==> src/rtl/sync_fifo_ctl_if.sv <==
// Bus interface for sync_fifo_ctl: request/data inputs, data/status/error outputs.
// The master drives requests; the slave (the FIFO) drives data and status.
interface sync_fifo_ctl_if #(
  parameter int unsigned DEPTH = 8,
  parameter int unsigned WIDTH = 32,
  parameter int unsigned CNT_W = $clog2(DEPTH + 1)
);

  logic             flush;
  logic             push;
  logic             pop;
  logic             err_clr;
  logic [WIDTH-1:0] din;
  logic [WIDTH-1:0] dout;
  logic [CNT_W-1:0] count;
  logic             full;
  logic             empty;
  logic             a_full;
  logic             a_empty;
  logic             overflow;
  logic             underflow;

  modport master (
    output flush, push, pop, err_clr, din,
    input  dout, count, full, empty, a_full, a_empty, overflow, underflow
  );

  modport slave (
    input  flush, push, pop, err_clr, din,
    output dout, count, full, empty, a_full, a_empty, overflow, underflow
  );

endinterface

==> src/rtl/sync_fifo_ctl.sv <==
// sync_fifo_ctl: single-clock FIFO controller with any DEPTH >= 2 (non-power-of-2
// pointers wrap at DEPTH-1), exact fill count, almost-full/empty flags, synchronous
// flush and overflow/underflow reporting. Show-ahead read: dout is the current head.
// Optional build macro SYNC_FIFO_STICKY_ERR_EN makes overflow/underflow sticky until
// err_clr; without it they are one-cycle pulses and err_clr is ignored.
module sync_fifo_ctl #(
  parameter int unsigned DEPTH    = 8,
  parameter int unsigned WIDTH    = 32,
  parameter int unsigned AF_LEVEL = 1,
  parameter int unsigned AE_LEVEL = 1,
  parameter int unsigned PTR_W    = $clog2(DEPTH),
  parameter int unsigned CNT_W    = $clog2(DEPTH + 1)
) (
  input  logic           clk,
  input  logic           rst,
  sync_fifo_ctl_if.slave bus
);

  // Reject illegal configurations at elaboration
  generate
    if (DEPTH < 2) begin : g_bad_depth
      $error("sync_fifo_ctl: DEPTH must be >= 2");
    end
    if (AF_LEVEL >= DEPTH) begin : g_bad_af
      $error("sync_fifo_ctl: AF_LEVEL must be < DEPTH");
    end
    if (AE_LEVEL >= DEPTH) begin : g_bad_ae
      $error("sync_fifo_ctl: AE_LEVEL must be < DEPTH");
    end
  endgenerate

  logic [WIDTH-1:0] mem [DEPTH];
  logic [PTR_W-1:0] wr_ptr;
  logic [PTR_W-1:0] rd_ptr;
  logic [CNT_W-1:0] count_q;
  logic             overflow_q;
  logic             underflow_q;

  logic             full_c;
  logic             empty_c;
  logic             wr_en_c;
  logic             rd_en_c;
  logic             ovf_evt_c;
  logic             udf_evt_c;

  // Pointer advance with explicit wrap so non-power-of-2 depths work
  function automatic logic [PTR_W-1:0] ptr_inc(input logic [PTR_W-1:0] p);
    return (p == PTR_W'(DEPTH - 1)) ? '0 : p + PTR_W'(1);
  endfunction

  // Status and acceptance; a push into a full FIFO is allowed when a pop frees a slot
  always_comb begin
    full_c    = (count_q == CNT_W'(DEPTH));
    empty_c   = (count_q == '0);
    wr_en_c   = bus.push & (~full_c | bus.pop);
    rd_en_c   = bus.pop & ~empty_c;
    ovf_evt_c = bus.push & ~wr_en_c;
    udf_evt_c = bus.pop & ~rd_en_c;
  end

  // Pointers and fill count; flush clears them like reset but leaves error flags alone
  always_ff @(posedge clk) begin
    if (rst) begin
      wr_ptr  <= '0;
      rd_ptr  <= '0;
      count_q <= '0;
    end else if (bus.flush) begin
      wr_ptr  <= '0;
      rd_ptr  <= '0;
      count_q <= '0;
    end else begin
      if (wr_en_c) begin
        wr_ptr <= ptr_inc(wr_ptr);
      end
      if (rd_en_c) begin
        rd_ptr <= ptr_inc(rd_ptr);
      end
      if (wr_en_c && !rd_en_c) begin
        count_q <= count_q + CNT_W'(1);
      end else if (!wr_en_c && rd_en_c) begin
        count_q <= count_q - CNT_W'(1);
      end
    end
  end

  // Storage array; never cleared, stale contents are hidden by the count
  always_ff @(posedge clk) begin
    if (wr_en_c && !rst && !bus.flush) begin
      mem[wr_ptr] <= bus.din;
    end
  end

`ifdef SYNC_FIFO_STICKY_ERR_EN
  // Sticky error flags; a new error in the same cycle as err_clr keeps the flag set
  always_ff @(posedge clk) begin
    if (rst) begin
      overflow_q  <= 1'b0;
      underflow_q <= 1'b0;
    end else begin
      overflow_q  <= ovf_evt_c | (overflow_q  & ~bus.err_clr);
      underflow_q <= udf_evt_c | (underflow_q & ~bus.err_clr);
    end
  end
`else
  // One-cycle error pulses reporting the previous cycle's rejected requests
  always_ff @(posedge clk) begin
    if (rst) begin
      overflow_q  <= 1'b0;
      underflow_q <= 1'b0;
    end else begin
      overflow_q  <= ovf_evt_c;
      underflow_q <= udf_evt_c;
    end
  end

  logic err_clr_unused;
  assign err_clr_unused = bus.err_clr;
`endif

  // Output mapping; dout is forced to zero when nothing is stored
  assign bus.dout      = empty_c ? '0 : mem[rd_ptr];
  assign bus.count     = count_q;
  assign bus.full      = full_c;
  assign bus.empty     = empty_c;
  assign bus.a_full    = (count_q >= CNT_W'(DEPTH - AF_LEVEL));
  assign bus.a_empty   = (count_q <= CNT_W'(AE_LEVEL));
  assign bus.overflow  = overflow_q;
  assign bus.underflow = underflow_q;

endmodule

==> src/flat_wrapper.sv <==
// flat-port wrapper written by rule: the top's interface ports become plain ports
module sync_fifo_ctl_flat 
#(
  parameter int unsigned DEPTH    = 8,
  parameter int unsigned WIDTH    = 32,
  parameter int unsigned AF_LEVEL = 1,
  parameter int unsigned AE_LEVEL = 1,
  parameter int unsigned PTR_W    = $clog2(DEPTH),
  parameter int unsigned CNT_W    = $clog2(DEPTH + 1)
)
  (clk, rst, bus_flush, bus_push, bus_pop, bus_err_clr, bus_din, bus_dout, bus_count, bus_full, bus_empty, bus_a_full, bus_a_empty, bus_overflow, bus_underflow);
  sync_fifo_ctl_if #(.DEPTH(DEPTH), .WIDTH(WIDTH), .CNT_W(CNT_W)) bus_i ();
  input  logic clk;
  input  logic rst;
  input wire logic [$bits(bus_i.flush)-1:0] bus_flush;
  input wire logic [$bits(bus_i.push)-1:0] bus_push;
  input wire logic [$bits(bus_i.pop)-1:0] bus_pop;
  input wire logic [$bits(bus_i.err_clr)-1:0] bus_err_clr;
  input wire logic [$bits(bus_i.din)-1:0] bus_din;
  output wire logic [$bits(bus_i.dout)-1:0] bus_dout;
  output wire logic [$bits(bus_i.count)-1:0] bus_count;
  output wire logic [$bits(bus_i.full)-1:0] bus_full;
  output wire logic [$bits(bus_i.empty)-1:0] bus_empty;
  output wire logic [$bits(bus_i.a_full)-1:0] bus_a_full;
  output wire logic [$bits(bus_i.a_empty)-1:0] bus_a_empty;
  output wire logic [$bits(bus_i.overflow)-1:0] bus_overflow;
  output wire logic [$bits(bus_i.underflow)-1:0] bus_underflow;
  assign bus_i.flush = bus_flush;
  assign bus_i.push = bus_push;
  assign bus_i.pop = bus_pop;
  assign bus_i.err_clr = bus_err_clr;
  assign bus_i.din = bus_din;
  assign bus_dout = bus_i.dout;
  assign bus_count = bus_i.count;
  assign bus_full = bus_i.full;
  assign bus_empty = bus_i.empty;
  assign bus_a_full = bus_i.a_full;
  assign bus_a_empty = bus_i.a_empty;
  assign bus_overflow = bus_i.overflow;
  assign bus_underflow = bus_i.underflow;
  sync_fifo_ctl #(.DEPTH(DEPTH), .WIDTH(WIDTH), .AF_LEVEL(AF_LEVEL), .AE_LEVEL(AE_LEVEL), .PTR_W(PTR_W), .CNT_W(CNT_W)) u_core (.clk(clk), .rst(rst), .bus(bus_i));
endmodule
==> config.mk <==
export PLATFORM = ihp-sg13g2
export DESIGN_NAME = sync_fifo_ctl_flat
export DESIGN_NICKNAME = d
export VERILOG_FILES = /design/src/rtl/sync_fifo_ctl_if.sv /design/src/rtl/sync_fifo_ctl.sv /design/src/flat_wrapper.sv
export SDC_FILE = /design/constraint.sdc
export NUM_CORES = 1
export LEC_CHECK = 0
export BUFFER_PORTS_ARGS = -buffer_cell sg13g2_buf_2
export CORE_MARGIN = 35
export CORE_UTILIZATION = 50
export CTS_BUF_LIST = sg13g2_buf_4 sg13g2_buf_8
export DETAILED_ROUTE_END_ITERATION = 16
export MAX_ROUTING_LAYER = Metal4
export PLACE_DENSITY = 0.7
export SETUP_SLACK_MARGIN = 0.05
export SLEW_MARGIN = 30
export SYNTH_ARGS = -nofsm -noshare
export SYNTH_HDL_FRONTEND = slang
export SYNTH_SLANG_ARGS = --single-unit
==> constraint.sdc <==
create_clock -name clk -period 2.7 [get_ports clk]
set_input_delay 0.135 -clock clk [delete_from_list [all_inputs] [get_ports clk]]
set_output_delay 0.135 -clock clk [all_outputs]
set_load 0.05 [all_outputs]
# == Word level (Yosys, flattened, before mapping) ==
# Memory sizes are Yosys's and may differ from the RTL's. A register that Yosys moved wholly into a read port is not among the register bits.
# Index checks and enable logic that the tools add are counted.
# word_totals
wordCells,44
output_inout_bits,42
mem_bits_rw,256
in_bits,38
register_bits,12
n_memories,1
# mem_list
name,depth,word_bits,read_ports,rd_ports_with_merged_regs,wr,line_no,rtl
u_core.mem,8,32,1,1,1,sync_fifo_ctl.sv:32,logic [WIDTH-1:0] mem [DEPTH];
# classes
n_lt_le_gt_ge,2
n_addsub,4
n_bitwise,9
reduce_logical,11
eq_ne,3
n_mux,9
# ops
cell,n
32-bit 2-to-1 mux,1
3-bit 2-to-1 mux,4
4-bit 2-to-1 mux,2
3-bit by 1-bit adder with 3-bit output (second input constant),2
3-bit == test (second input constant),2
4-bit by 1-bit adder with 4-bit output (second input constant),1
1-bit bitwise AND,4
4-bit == test (second input constant),1
4-bit by 3-bit >= comparator with 1-bit output (second input constant),1
4-bit by 1-bit less-or-equal comparator with 1-bit output (second input constant),1
1-bit logical AND,4
1-bit zero test,4
4-bit zero test,1
1-bit NOT,4
4-bit by 1-bit subtractor with 4-bit output (second input constant),1
1-bit 2-to-1 mux,2
2-bit nonzero test,1
2-bit OR reduction,1
1-bit bitwise OR,1

# == Longest topological paths before layout ==
# Gate-level depths: netlist of run 1.
# logic_depth
depth_word,8
depth_mapped,8
ltp_nobuf,5

# == Worst setup path after synthesis of run 1 ==
# Ideal clock, no wire load.
# synth_path
path_type,reg-to-output
start,"register u_core.count_q[2], in the netlist u_core.bus.count[2]"
end,output port bus_dout[22]
t_arrival_ns,1.383
path_stages_with_launch,7
slack_ns,1.182
required_ns,2.565
path_buffers,3
path_cell_list,dfrbpq_1 > buf_16 > or4_1 > buf_1 > inv_2 > buf_1 > a21oi_1
# synth_between
elab_chain_len,2
# synth_rtl
item,line_no,rtl
"start, declared",sync_fifo_ctl.sv:35,logic [CNT_W-1:0] count_q;
"start signal, assigned",sync_fifo_ctl.sv:79,count_q <= count_q + CNT_W'(1);
"start signal, assigned",sync_fifo_ctl.sv:81,count_q <= count_q - CNT_W'(1);
4-bit zero test,sync_fifo_ctl.sv:54,empty_c = (count_q == '0);
net bus_empty,flat_wrapper.sv:23,output wire logic [$bits(bus_i.empty)-1:0] bus_empty;
32-bit 2-to-1 mux,sync_fifo_ctl.sv:121,assign bus.dout = empty_c ? '0 : mem[rd_ptr];
"end, declared",flat_wrapper.sv:20,output wire logic [$bits(bus_i.dout)-1:0] bus_dout;
# The timed path passes the listed nets, and every way through them passes these cells.

==> results.md, run 1 <==
* Final Hold Fails at 0
* R2r worst-path depth at 5
* Number of global-route vias before repair at 8126
* Mapped Area at between 0.02 and 0.025 mm²
* GR Overflow Total at 0
* Residual DRC at 0
* Hold crit path type: input port to flop
* Port bufs at between 70 and 80
* Final WL at between 30 and 40 mm
* Leading area contributor after synthesis: dfrbpq_1
* Cells after Synth at roughly 870
* Period utilization at 0.7419
* Origin of the critical flop-to-flop path: u_core.bus.count[1]
* Worst Setup Start Kind: flop
* Final Skew at about 7.3 ps
* Synth top area share at 0.5591
* Hold-critical path depth at 3
* Final #Nets at 1281
* Placed insts at around 1200
* Rel. slew slack at 0.7127
* Most frequent cell after synthesis: dfrbpq_1
* Final HPWL DP at roughly 28 mm
* Worst-path fanout max at 8
* Drt wl/cell at approximately 31 µm
* Clock Sinks at approximately 270
* Final setup viols at 0
* Drt pass-1 iters at 4
* Actual slew at the worst max-slew pin at about 700 ps
* Register area at 0.01328 mm²
* Synth top area cells: dfrbpq_1, mux2_1, mux4_1
* Main synth FF type: dfrbpq_1
* Clock Latency Late Sink at 290 ps
* Post-CTS sizing at 0
* Period minus WS final at ~2000 ps
* Reg2reg end: u_core.mem[2][15]
* Final Max Tran Viols at 0
* Leakage at 1382 nW
* Non-Filler Instances at between 1000 and 1500
* Number of diodes at 0
* Drt first-iter violations at 191
* Via count at roughly 7300
* Gpl congestion at just over 0.6
* Core area at about 0.046 mm²
* H-tree depth at 3
* VDD IR-drop max at 4.384 mV
* First-pass GRT wire length at between 50 and 60 mm
* Fmax at ~500 MHz
* Pwr per Cell Area at around 330 mW/mm²
* Initial antenna violation count at 0
* Drt via density at 5.828
* Antenna-violating nets left at 0
* RSZ-0062 raised after global routing: no
* Sink of the worst hold path: u_core.bus.underflow
* Smallest hold slack at ~89 ps
* Total Power Consumption at 8.699 mW
* Die Ht at roughly 290 µm
* CP Data Arrival Time at roughly 1900 ps
* Netlist cell types at 35
* Clk pin slew, worst setup/hold paths at 30 ps
* Post-synthesis sequential area ratio at 0.5591
* Max-fanout violation count at 0
* Top Ports at 80
* Synth cell count leaders: dfrbpq_1, mux2_1, mux4_1
* Worst setup EP type: output pin
* Pin count of the biggest net entering global routing at 9
* CTS tree: built
* Mean Syn Cell Area at about 27 µm²
* Die X at roughly 290 µm
* Min-delay src: bus_pop
* Syn-to-layout area delta at 11.39%
* CTS Buf Count at 43
* Reg-to-reg slack, setup at 900 ps
* FP Rows at 56
* Status: completed
* Synth Register Bits at roughly 270
* Die footprint at approximately 0.083 mm²
* MaxCap Viol Count at 0
* Starting Density at 0.5158
* # Taps at 0
* TNS Setup at 0 ps
* CP required at 2570 ps
* Fill cells at about 2300
* Yosys warning total at 1
* Worst Setup Path Type: flop to output pin
* Gr usage total at 0.08468
* Root Buffer: buf_8
* Multi-input gate area at about 0.0087 mm²
* Proportion of layout cells with a drive suffix above 1 at 0.1154
* Clk buf depth at 3
==> flip-flops by register name, summed over array words and instances (netlist names), named ones only <==
signal / flops
u_core.mem: 256
u_core.bus.count: 4
u_core.rd_ptr: 3
u_core.wr_ptr: 3
u_core.bus.overflow: 1
u_core.bus.underflow: 1
==> layout make-up <==
cell class,instances,share of cell area
multi-input cells,490,0.3283
inverters,7,0.001578
clock inverters,1,0.0002058
flip-flops and latches,271,0.5020
repair buffers,159,0.04994
clock buffers,49,0.04370
tie cells,271,0.07436
==> logic make-up (layout without fill, tap and decap cells) <==
kind of cell              count (synthesis)  after routing  synth area share
and+or+nand+nor                         122            122           0.04692
AOI/OAI and AO/OA                        42             42           0.01628
buffers and inverters                   104            216           0.07489
DFF                                     271            271            0.5591
muxes                                   323            323            0.3006
xor gates and xnor gates                  3              3          0.001834
other                                     1            271         0.0003057
==> cells in the final DEF (no fill, tap or decap), types with 6 or more instances in the layout <==
cell type  count
nand2_1       35
mux4_1        64
buf_2         87
nand2b_1      35
buf_1         71
dfrbpq_1     271
tiehi        271
inv_1          6
nor2_1        14
a21oi_1       36
buf_8         49
nor3_1         6
mux2_1       259
==> report_power, final <==
| part | total (mW) | switching, mW | internal [mW] |
|---|---|---|---|
| combinational | 0.532 | 0.250 | 0.281 |
| clock | 2.34 | 1.00 | 1.34 |
| sequential | 5.83 | 0.0825 | 5.74 |
==> per-stage QoR <==
stage / setup WS, ps / instance area (µm²) / util
after floorplan: 1182 / 25700 / -
after global placement: 914.5 / 25270 / 0.5490
after detailed placement: 901.2 / 25270 / 0.5490
after CTS: 628.7 / 26450 / 0.5746
after global routing: 512.6 / 26450 / 0.5746
final: 696.7 / 26450 / 0.5746
==> metal layers <==
| metal | global-route usage | vias up | routed length [µm] |
|---|---|---|---|
| Metal1 | - | 3902 | - |
| Metal3 | 0.1032 | 49 | 17530 |
| Metal4 | 0.001243 | 0 | 414 |
| Metal5 | - | - | 0 |
| Metal2 | 0.1449 | 3322 | 20600 |
==> worst max-delay path: stages (launching register included) <==
cell      delay [ps]
dfrbpq_1         380
buf_2            240
buf_1            350
mux4_1           310
nand2b_1          50
a21oi_1           90
buf_2            160
==> repair_timing <==
action                                 in CTS  in global routing
setup buffers                               0                  0
endpoints found under the hold margin       2                  0
hold buffers                                1                  0
==> worst max-delay path by stage <==
| stage | start | depth (start not counted) | end |
|---|---|---|---|
| 6_report | flop | 6 | bus_dout[29] |
| 3_5_place_dp | rst | 6 | u_core.mem[2][31] |
| 3_3_place_gp | rst | 6 | u_core.mem[2][22] |
| 2_1_floorplan | u_core.bus.count[2] | 6 | bus_dout[22] |
| 4_1_cts | flop | 6 | bus_dout[23] |
| 5_1_grt | flop | 6 | bus_dout[23] |
Power figures use the tool's default switching activity.
==> inputs of run 2 (changes only) <==
Settings changed: PLACE_DENSITY 0.7 to 0.73.
Clock period 2.7 ns to 1.8 ns, I/O delays scaled along.
==> run 2 against run 1 <==
Clock skew is 3.1 ps higher. Sequential power up 50%. Combinational power grew 52%. Via count decreased by 0.92%. Global-route usage is 0.12 points higher. Utilization is 0.75 points higher. Clock-buffer cell count unchanged. Critical path depth is 2 higher. First-iteration DRC count is 26% higher. Clock power rose by 50%. Sequential cell count stayed put. Largest cell class unchanged.
==> results.md, run 2 (synthesized netlist as in run 1, its figures left out) <==
* Worst Setup Path Type: input port to flop
* Residual DRC at 0 (unchanged)
* Drt pass-1 iters at 4 (unchanged)
* Worst Setup EP: u_core.mem[6][16]
* Slowest-stage cell, CP: dlygate4sd3_1
* Period minus WS final at about 1700 ps
* Via count at 7206 (-0.92%)
* Final WL at 39.11 mm (+1.5%)
* Max-fanout violation count at 0 (unchanged)
* RSZ-0062 raised after global routing: no
* Hold crit path type: input port to flop
* CP Data Arrival Time at 1840 ps (-30 ps)
* Clk buf depth at 3 (unchanged)
* Drt via density at 5.683 (-2.5%)
* Status: completed
* Root Buffer: buf_8
* FP Rows at 56 (unchanged)
* Clock Sinks at 271 (unchanged)
* Final HPWL DP at 29.13 mm (+2.5%)
* First-pass GRT wire length at 59.39 mm (+1.1%)
* Die X at 287.9 µm (unchanged)
* Worst Setup Start Kind: input port
* Largest delay share family, worst path: buffers and inverters
* Top Ports at 80 (unchanged)
* Core area at 0.04603 mm² (unchanged)
* Max reg flops at 256 (unchanged)
* Wire length on Metal3 at 17.28 mm (-1.4%)
* Number of global-route vias before repair at 7928 (-2.4%)
* Commonest cells after routing, fill and taps aside: tiehi, dfrbpq_1, mux2_1, buf_2
* CTS tree: built
* Worst-path fanout max at 8 (unchanged)
* CP cell instances: dlygate4sd3_1, buf_2, or2_1, buf_1, nor3_1, and4_1, buf_1, mux2_1
* Multi-input gate area at 0.008682 mm² (unchanged)
* Fmax at 597.6 MHz
* Pin count of the biggest net entering global routing at 9 (unchanged)
* Final setup viols at 0 (unchanged)
* Most used cell along the critical path: buf_1
* Final Max Tran Viols at 0 (unchanged)
* Uppermost layer routed: Metal4
* Non-Filler Instances at 1268 (+1.6%)
* WL Metal2 at 21.37 mm (+3.7%)
* Actual slew at the worst max-slew pin at 364.2 ps (-356.2 ps)
* Number of diodes at 0 (unchanged)
* Clk pin slew, worst setup/hold paths at 30 ps (about the same)
* Initial antenna violation count at 0 (unchanged)
* Reg-to-reg slack, setup at 260 ps (-640 ps)
* Total Power Consumption at 13.07 mW (+50%)
* Pwr per Cell Area at 487.6 mW/mm² (+48%)
* Placed insts at 1212 (+1.3%)
* R2r worst-path depth at 6 (+1)
* Final Hold Fails at 0 (unchanged)
* CTS Buf Count at 43 (unchanged)
* Worst Setup SP: rst
* VDD IR-drop max at 5.088 mV (+16%)
* MaxCap Viol Count at 0 (unchanged)
* Reg2reg end: u_core.mem[3][11]
* Register area at 0.01328 mm² (about the same)
* Proportion of layout cells with a drive suffix above 1 at 0.1356 (+0.02026)
* Final Skew at 10.35 ps (+3.074 ps)
* Die Ht at 287.9 µm (unchanged)
* # Taps at 0 (unchanged)
* CP required at 1960 ps (-610 ps)
* Port bufs at 78 (unchanged)
* Period utilization at 0.9296
* Drt first-iter violations at 240 (+26%)
* Gpl congestion at 0.6068 (-0.31%)
* CP bufs+invs at 4 (+1)
* GR Overflow Total at 0 (unchanged)
* Metal4 routed WL at 467 µm (+13%)
* Peak per-stage delay on the critical path at 360 ps (-20 ps)
* Clock Latency Late Sink at 290 ps (about the same)
* Leakage at 1372 nW (-0.77%)
* Final #Nets at 1301 (+1.6%)
* Antenna-violating nets left at 0 (unchanged)
* WP depth at 8 (+2)
* Starting Density at 0.5158 (unchanged)
* TNS Setup at 0 ps (unchanged)
* Die footprint at 0.08290 mm² (unchanged)
* Syn-to-layout area delta at 12.85%
* H-tree depth at 3 (unchanged)
* Rel. slew slack at 0.8548 (+0.1420)
* Worst setup EP type: flop
* Fill cells at 2234 (-1.1%)
* Gr usage total at 0.08589 (+0.001210)
* Drt wl/cell at 30.85 µm (-0.13%)
* Origin of the critical flop-to-flop path: u_core.bus.count[1]
* Reg with most FFs: u_core.mem
* Most common cell after layout, fill and taps aside: tiehi
## run 2: cell type report
cell class,instances,share of cell area
clock buffer,49,0.04313
clock inverter,1,0.0002031
inverter,7,0.001693
multi-input combinational,490,0.3240
sequential,271,0.4955
tie,271,0.07340
timing repair buffer,179,0.06203
## run 2: worst reg2reg max path, stage by stage, from the launching register on
cell and delay (ps):
dfrbpq_1 240, or2_2 180, nor3_2 230, or4_1 210, buf_8 110, buf_1 220
mux2_1 220
## run 2: worst min path at each step
stage | start | to | slack, ps | cells past startpoint
after floorplan | rst | u_core.bus.underflow | 150 | 1
after global placement | rst | u_core.bus.underflow | 240 | 2
after detailed placement | rst | u_core.bus.overflow | 240 | 2
after CTS | bus_push | u_core.wr_ptr[0] | 10 | 3
after global routing | bus_din[11] | u_core.mem[1][11] | 20 | 2
final | bus_push | u_core.wr_ptr[0] | 40 | 3
## run 2: through the flow
| step | setup WS, ps | hold WS (ps) | utilization | area [µm²] |
|---|---|---|---|---|
| 6_report | 126.8 | 42.46 | 0.5822 | 26800 |
| 5_1_grt | 56.73 | 16.88 | 0.5822 | 26800 |
| 4_1_cts | 58.39 | 11.94 | 0.5805 | 26720 |
| 3_5_place_dp | 193.7 | 244.9 | 0.5548 | 25530 |
| 3_3_place_gp | 251.3 | 242.7 | 0.5548 | 25530 |
| 2_1_floorplan | 327.1 | 148.1 | - | 25700 |
## run 2: routing by layer
metal	track usage	up-vias
Metal5	-	-
Metal4	0	0
Metal3	0.1005	83
Metal2	0.1534	3184
Metal1	-	3939
## run 2: power by group
part / total, mW / internal (mW) / switching [mW]
sequential: 8.74 / 8.61 / 0.123
combinational: 0.811 / 0.429 / 0.382
clock: 3.52 / 2.00 / 1.51
## run 2: timing repair
action	CTS	global route
hold endpoints to repair	2	0
hold buffers	1	0
endpoints found under the setup margin	7	22
setup buffers	0	5
resized for setup	2	6
pin swaps	0	2
==> inputs of run 3 (changes only) <==
Settings changed: CELL_PAD_IN_SITES_DETAIL_PLACEMENT set to 0, CELL_PAD_IN_SITES_GLOBAL_PLACEMENT set to 2, CORE_UTILIZATION 50 to 43, PLACE_DENSITY 0.73 to not set, PLACE_DENSITY_LB_ADDON set to 0.1, SLEW_MARGIN 30 to 20.
==> run 3 against run 2 <==
Power is 0.25% higher. Die area increased by 12%. Critical path type unchanged. Final cell count down 0.32%. Largest power group unchanged. Global-route usage decreased by 0.92 points. Largest cell class unchanged.
==> results.md, run 3 (synthesized netlist as in run 1, its figures left out) <==
* Placed insts at 1212 (unchanged)
* Worst setup EP type: flop
* Most common cell after layout, fill and taps aside: tiehi
* H-tree depth at 3 (unchanged)
* Seq pwr share at 0.667 (-0.002)
* Drt pass-1 iters at 6 (+2)
* FP Rows at 61 (+8.9%)
* Most used cell along the critical path: buf_4
* GR Overflow Total at 0 (unchanged)
* Switching power at 2.047 mW (+1.6%)
* # Taps at 0 (unchanged)
* CP cell instances: dlygate4sd3_1, buf_2, nor2_1, nand4_1, nor3_2, buf_4, buf_4, mux2_1
* Slowest-stage cell, CP: nor3_2
* Clk pwr share at 0.272 (+0.003)
* CP required at 1970 ps (about the same)
* Commonest cells after routing, fill and taps aside: tiehi, dfrbpq_1, mux2_1, buf_2, mux4_1
* Final WL at 39.60 mm (+1.2%)
* VDD IR-drop max at 3.744 mV (-26%)
* Max reg flops at 256 (unchanged)
* RSZ-0062 raised after global routing: no
* Clock Latency Late Sink at 290 ps (about the same)
* Worst Setup Start Kind: input port
* Number of global-route vias before repair at 8145 (+2.7%)
* Final instance area at 0.02682 mm² (about the same)
* Final #Nets at 1297 (-0.31%)
* Non-Filler Instances at 1264 (-0.32%)
* Top Ports at 80 (unchanged)
* Root Buffer: buf_8
* Number of diodes at 0 (unchanged)
* Status: completed
* CP Data Arrival Time at 1800 ps (-40 ps)
* Antenna-violating nets left at 0 (unchanged)
* Hold crit path type: input port to flop
* Port bufs at 78 (unchanged)
* Leakage at 1856 nW (+35%)
* Worst-path fanout max at 8 (unchanged)
* Drt via density at 5.607 (-1.3%)
* Gr usage total at 0.07664 (-0.009241)
* Final Max Tran Viols at 0 (unchanged)
* TNS Setup at 0 ps (unchanged)
* Core area at 0.05412 mm² (+18%)
* Pin count of the biggest net entering global routing at 9 (unchanged)
* Final HPWL DP at 29.17 mm (+0.14%)
* First-pass GRT wire length at 59.84 mm (+0.76%)
* Die Ht at 305.0 µm (+5.9%)
* Peak per-stage delay on the critical path at 420 ps (+60 ps)
* MaxCap Viol Count at 0 (unchanged)
* Initial antenna violation count at 0 (unchanged)
* Part of the power in combinational logic at 0.062 (about the same)
* Syn-to-layout area delta at 12.95% (about the same)
* Final Skew at 8.030 ps (-2.318 ps)
* Residual DRC at 0 (unchanged)
* Rel. slew slack at 0.7876 (-0.06711)
* CTS tree: built
* Fill cells at 2975 (+33%)
* Gpl congestion at 0.5868 (-3.3%)
* Reg with most FFs: u_core.mem
* Pwr per Cell Area at 488.4 mW/mm² (+0.16%)
* Worst Setup Path Type: input port to flop
* Clock Sinks at 271 (unchanged)
* Fmax at 611.1 MHz (+2.3%)
* Starting Density at 0.4387 (-0.07715)
* Period utilization at 0.9091 (-0.02053)
* Actual slew at the worst max-slew pin at 532.5 ps (+168.3 ps)
* Die footprint at 0.09301 mm² (+12%)
* Drt wl/cell at 31.33 µm (+1.6%)
* Die X at 305.0 µm (+5.9%)
* Final Hold Fails at 0 (unchanged)
* Proportion of layout cells with a drive suffix above 1 at 0.1464 (+0.01071)
* Final setup viols at 0 (unchanged)
* Sw frac at 0.1563 (+0.001998)
* Power Internal at 11.05 mW (about the same)
* CTS Buf Count at 43 (unchanged)
* Via count at 7087 (-1.7%)
* Clk buf depth at 3 (unchanged)
* Period minus WS final at 1636 ps (-36.96 ps)
* Drt first-iter violations at 201 (-16%)
* Max-fanout violation count at 0 (unchanged)
* Clk pin slew, worst setup/hold paths at 30 ps (about the same)
* Placed instance area at 0.02560 mm² (+0.25%)
[run 3: per-stage QoR]
step	utilization	total power, mW	hold slack [ps]	worst slack (ps)
floorplan	-	9.479	148.1	327.1
global placement	0.4728	9.616	265.1	217.5
detailed placement	0.4730	9.622	264.5	49.34
CTS	0.4950	13.17	19.35	54.24
global route	0.4955	13.48	14.99	57.55
finish	0.4955	13.10	50.62	163.7
[run 3: what timing repair did]
| action | 4_1_cts | 5_1_grt |
|---|---|---|
| setup buffers | 0 | 1 |
| pin swaps | 1 | 1 |
| hold buffers | 1 | 0 |
| endpoints found under the setup margin | 18 | 19 |
| endpoints found under the hold margin | 2 | 0 |
| resized for setup | 4 | 5 |
[run 3: area by class of cell]
type                       instances  area, µm²  share of cell area
clock buffer                      49       1156             0.04310
clock inverter                     1      5.443           0.0002030
inverter                           7      45.36            0.001691
multi-input combinational        490       8684              0.3238
sequential                       271      13280              0.4952
tie                              271       1967             0.07334
timing repair buffer             175       1682             0.06272
[run 3: worst paths after layout]
check	start	to	slack, ps	cells past startpoint
max	rst	u_core.mem[5][18]	160	8
min	bus_din[6]	u_core.mem[2][6]	50	2
max reg2reg	u_core.bus.count[0]	u_core.mem[3][4]	180	7
min reg2reg	u_core.mem[2][15]	u_core.mem[2][15]	320	1
[run 3: layer usage]
| layer | up-vias | wire [µm] | track usage |
|---|---|---|---|
| Metal1 | 3924 | - | - |
| Metal4 | 0 | 52 | 0 |
| Metal3 | 10 | 18660 | 0.09661 |
| Metal5 | - | 0 | - |
| Metal2 | 3153 | 20890 | 0.1285 |
[run 3: power by group through the flow]
stage | Combinational [mW] | Sequential, mW | Clock, mW
floorplan | 0.704 | 8.78 | 0
global placement | 0.799 | 8.82 | 0
detailed placement | 0.803 | 8.82 | 0
CTS | 0.812 | 8.73 | 3.62
global route | 0.890 | 8.75 | 3.83
finish | 0.807 | 8.73 | 3.56
[run 3: worst max-delay path: cells and delay by family]
kind	cells	cell delay (ps)
and+or+nand+nor	3	690
muxes	1	160
buffers and inverters	4	870
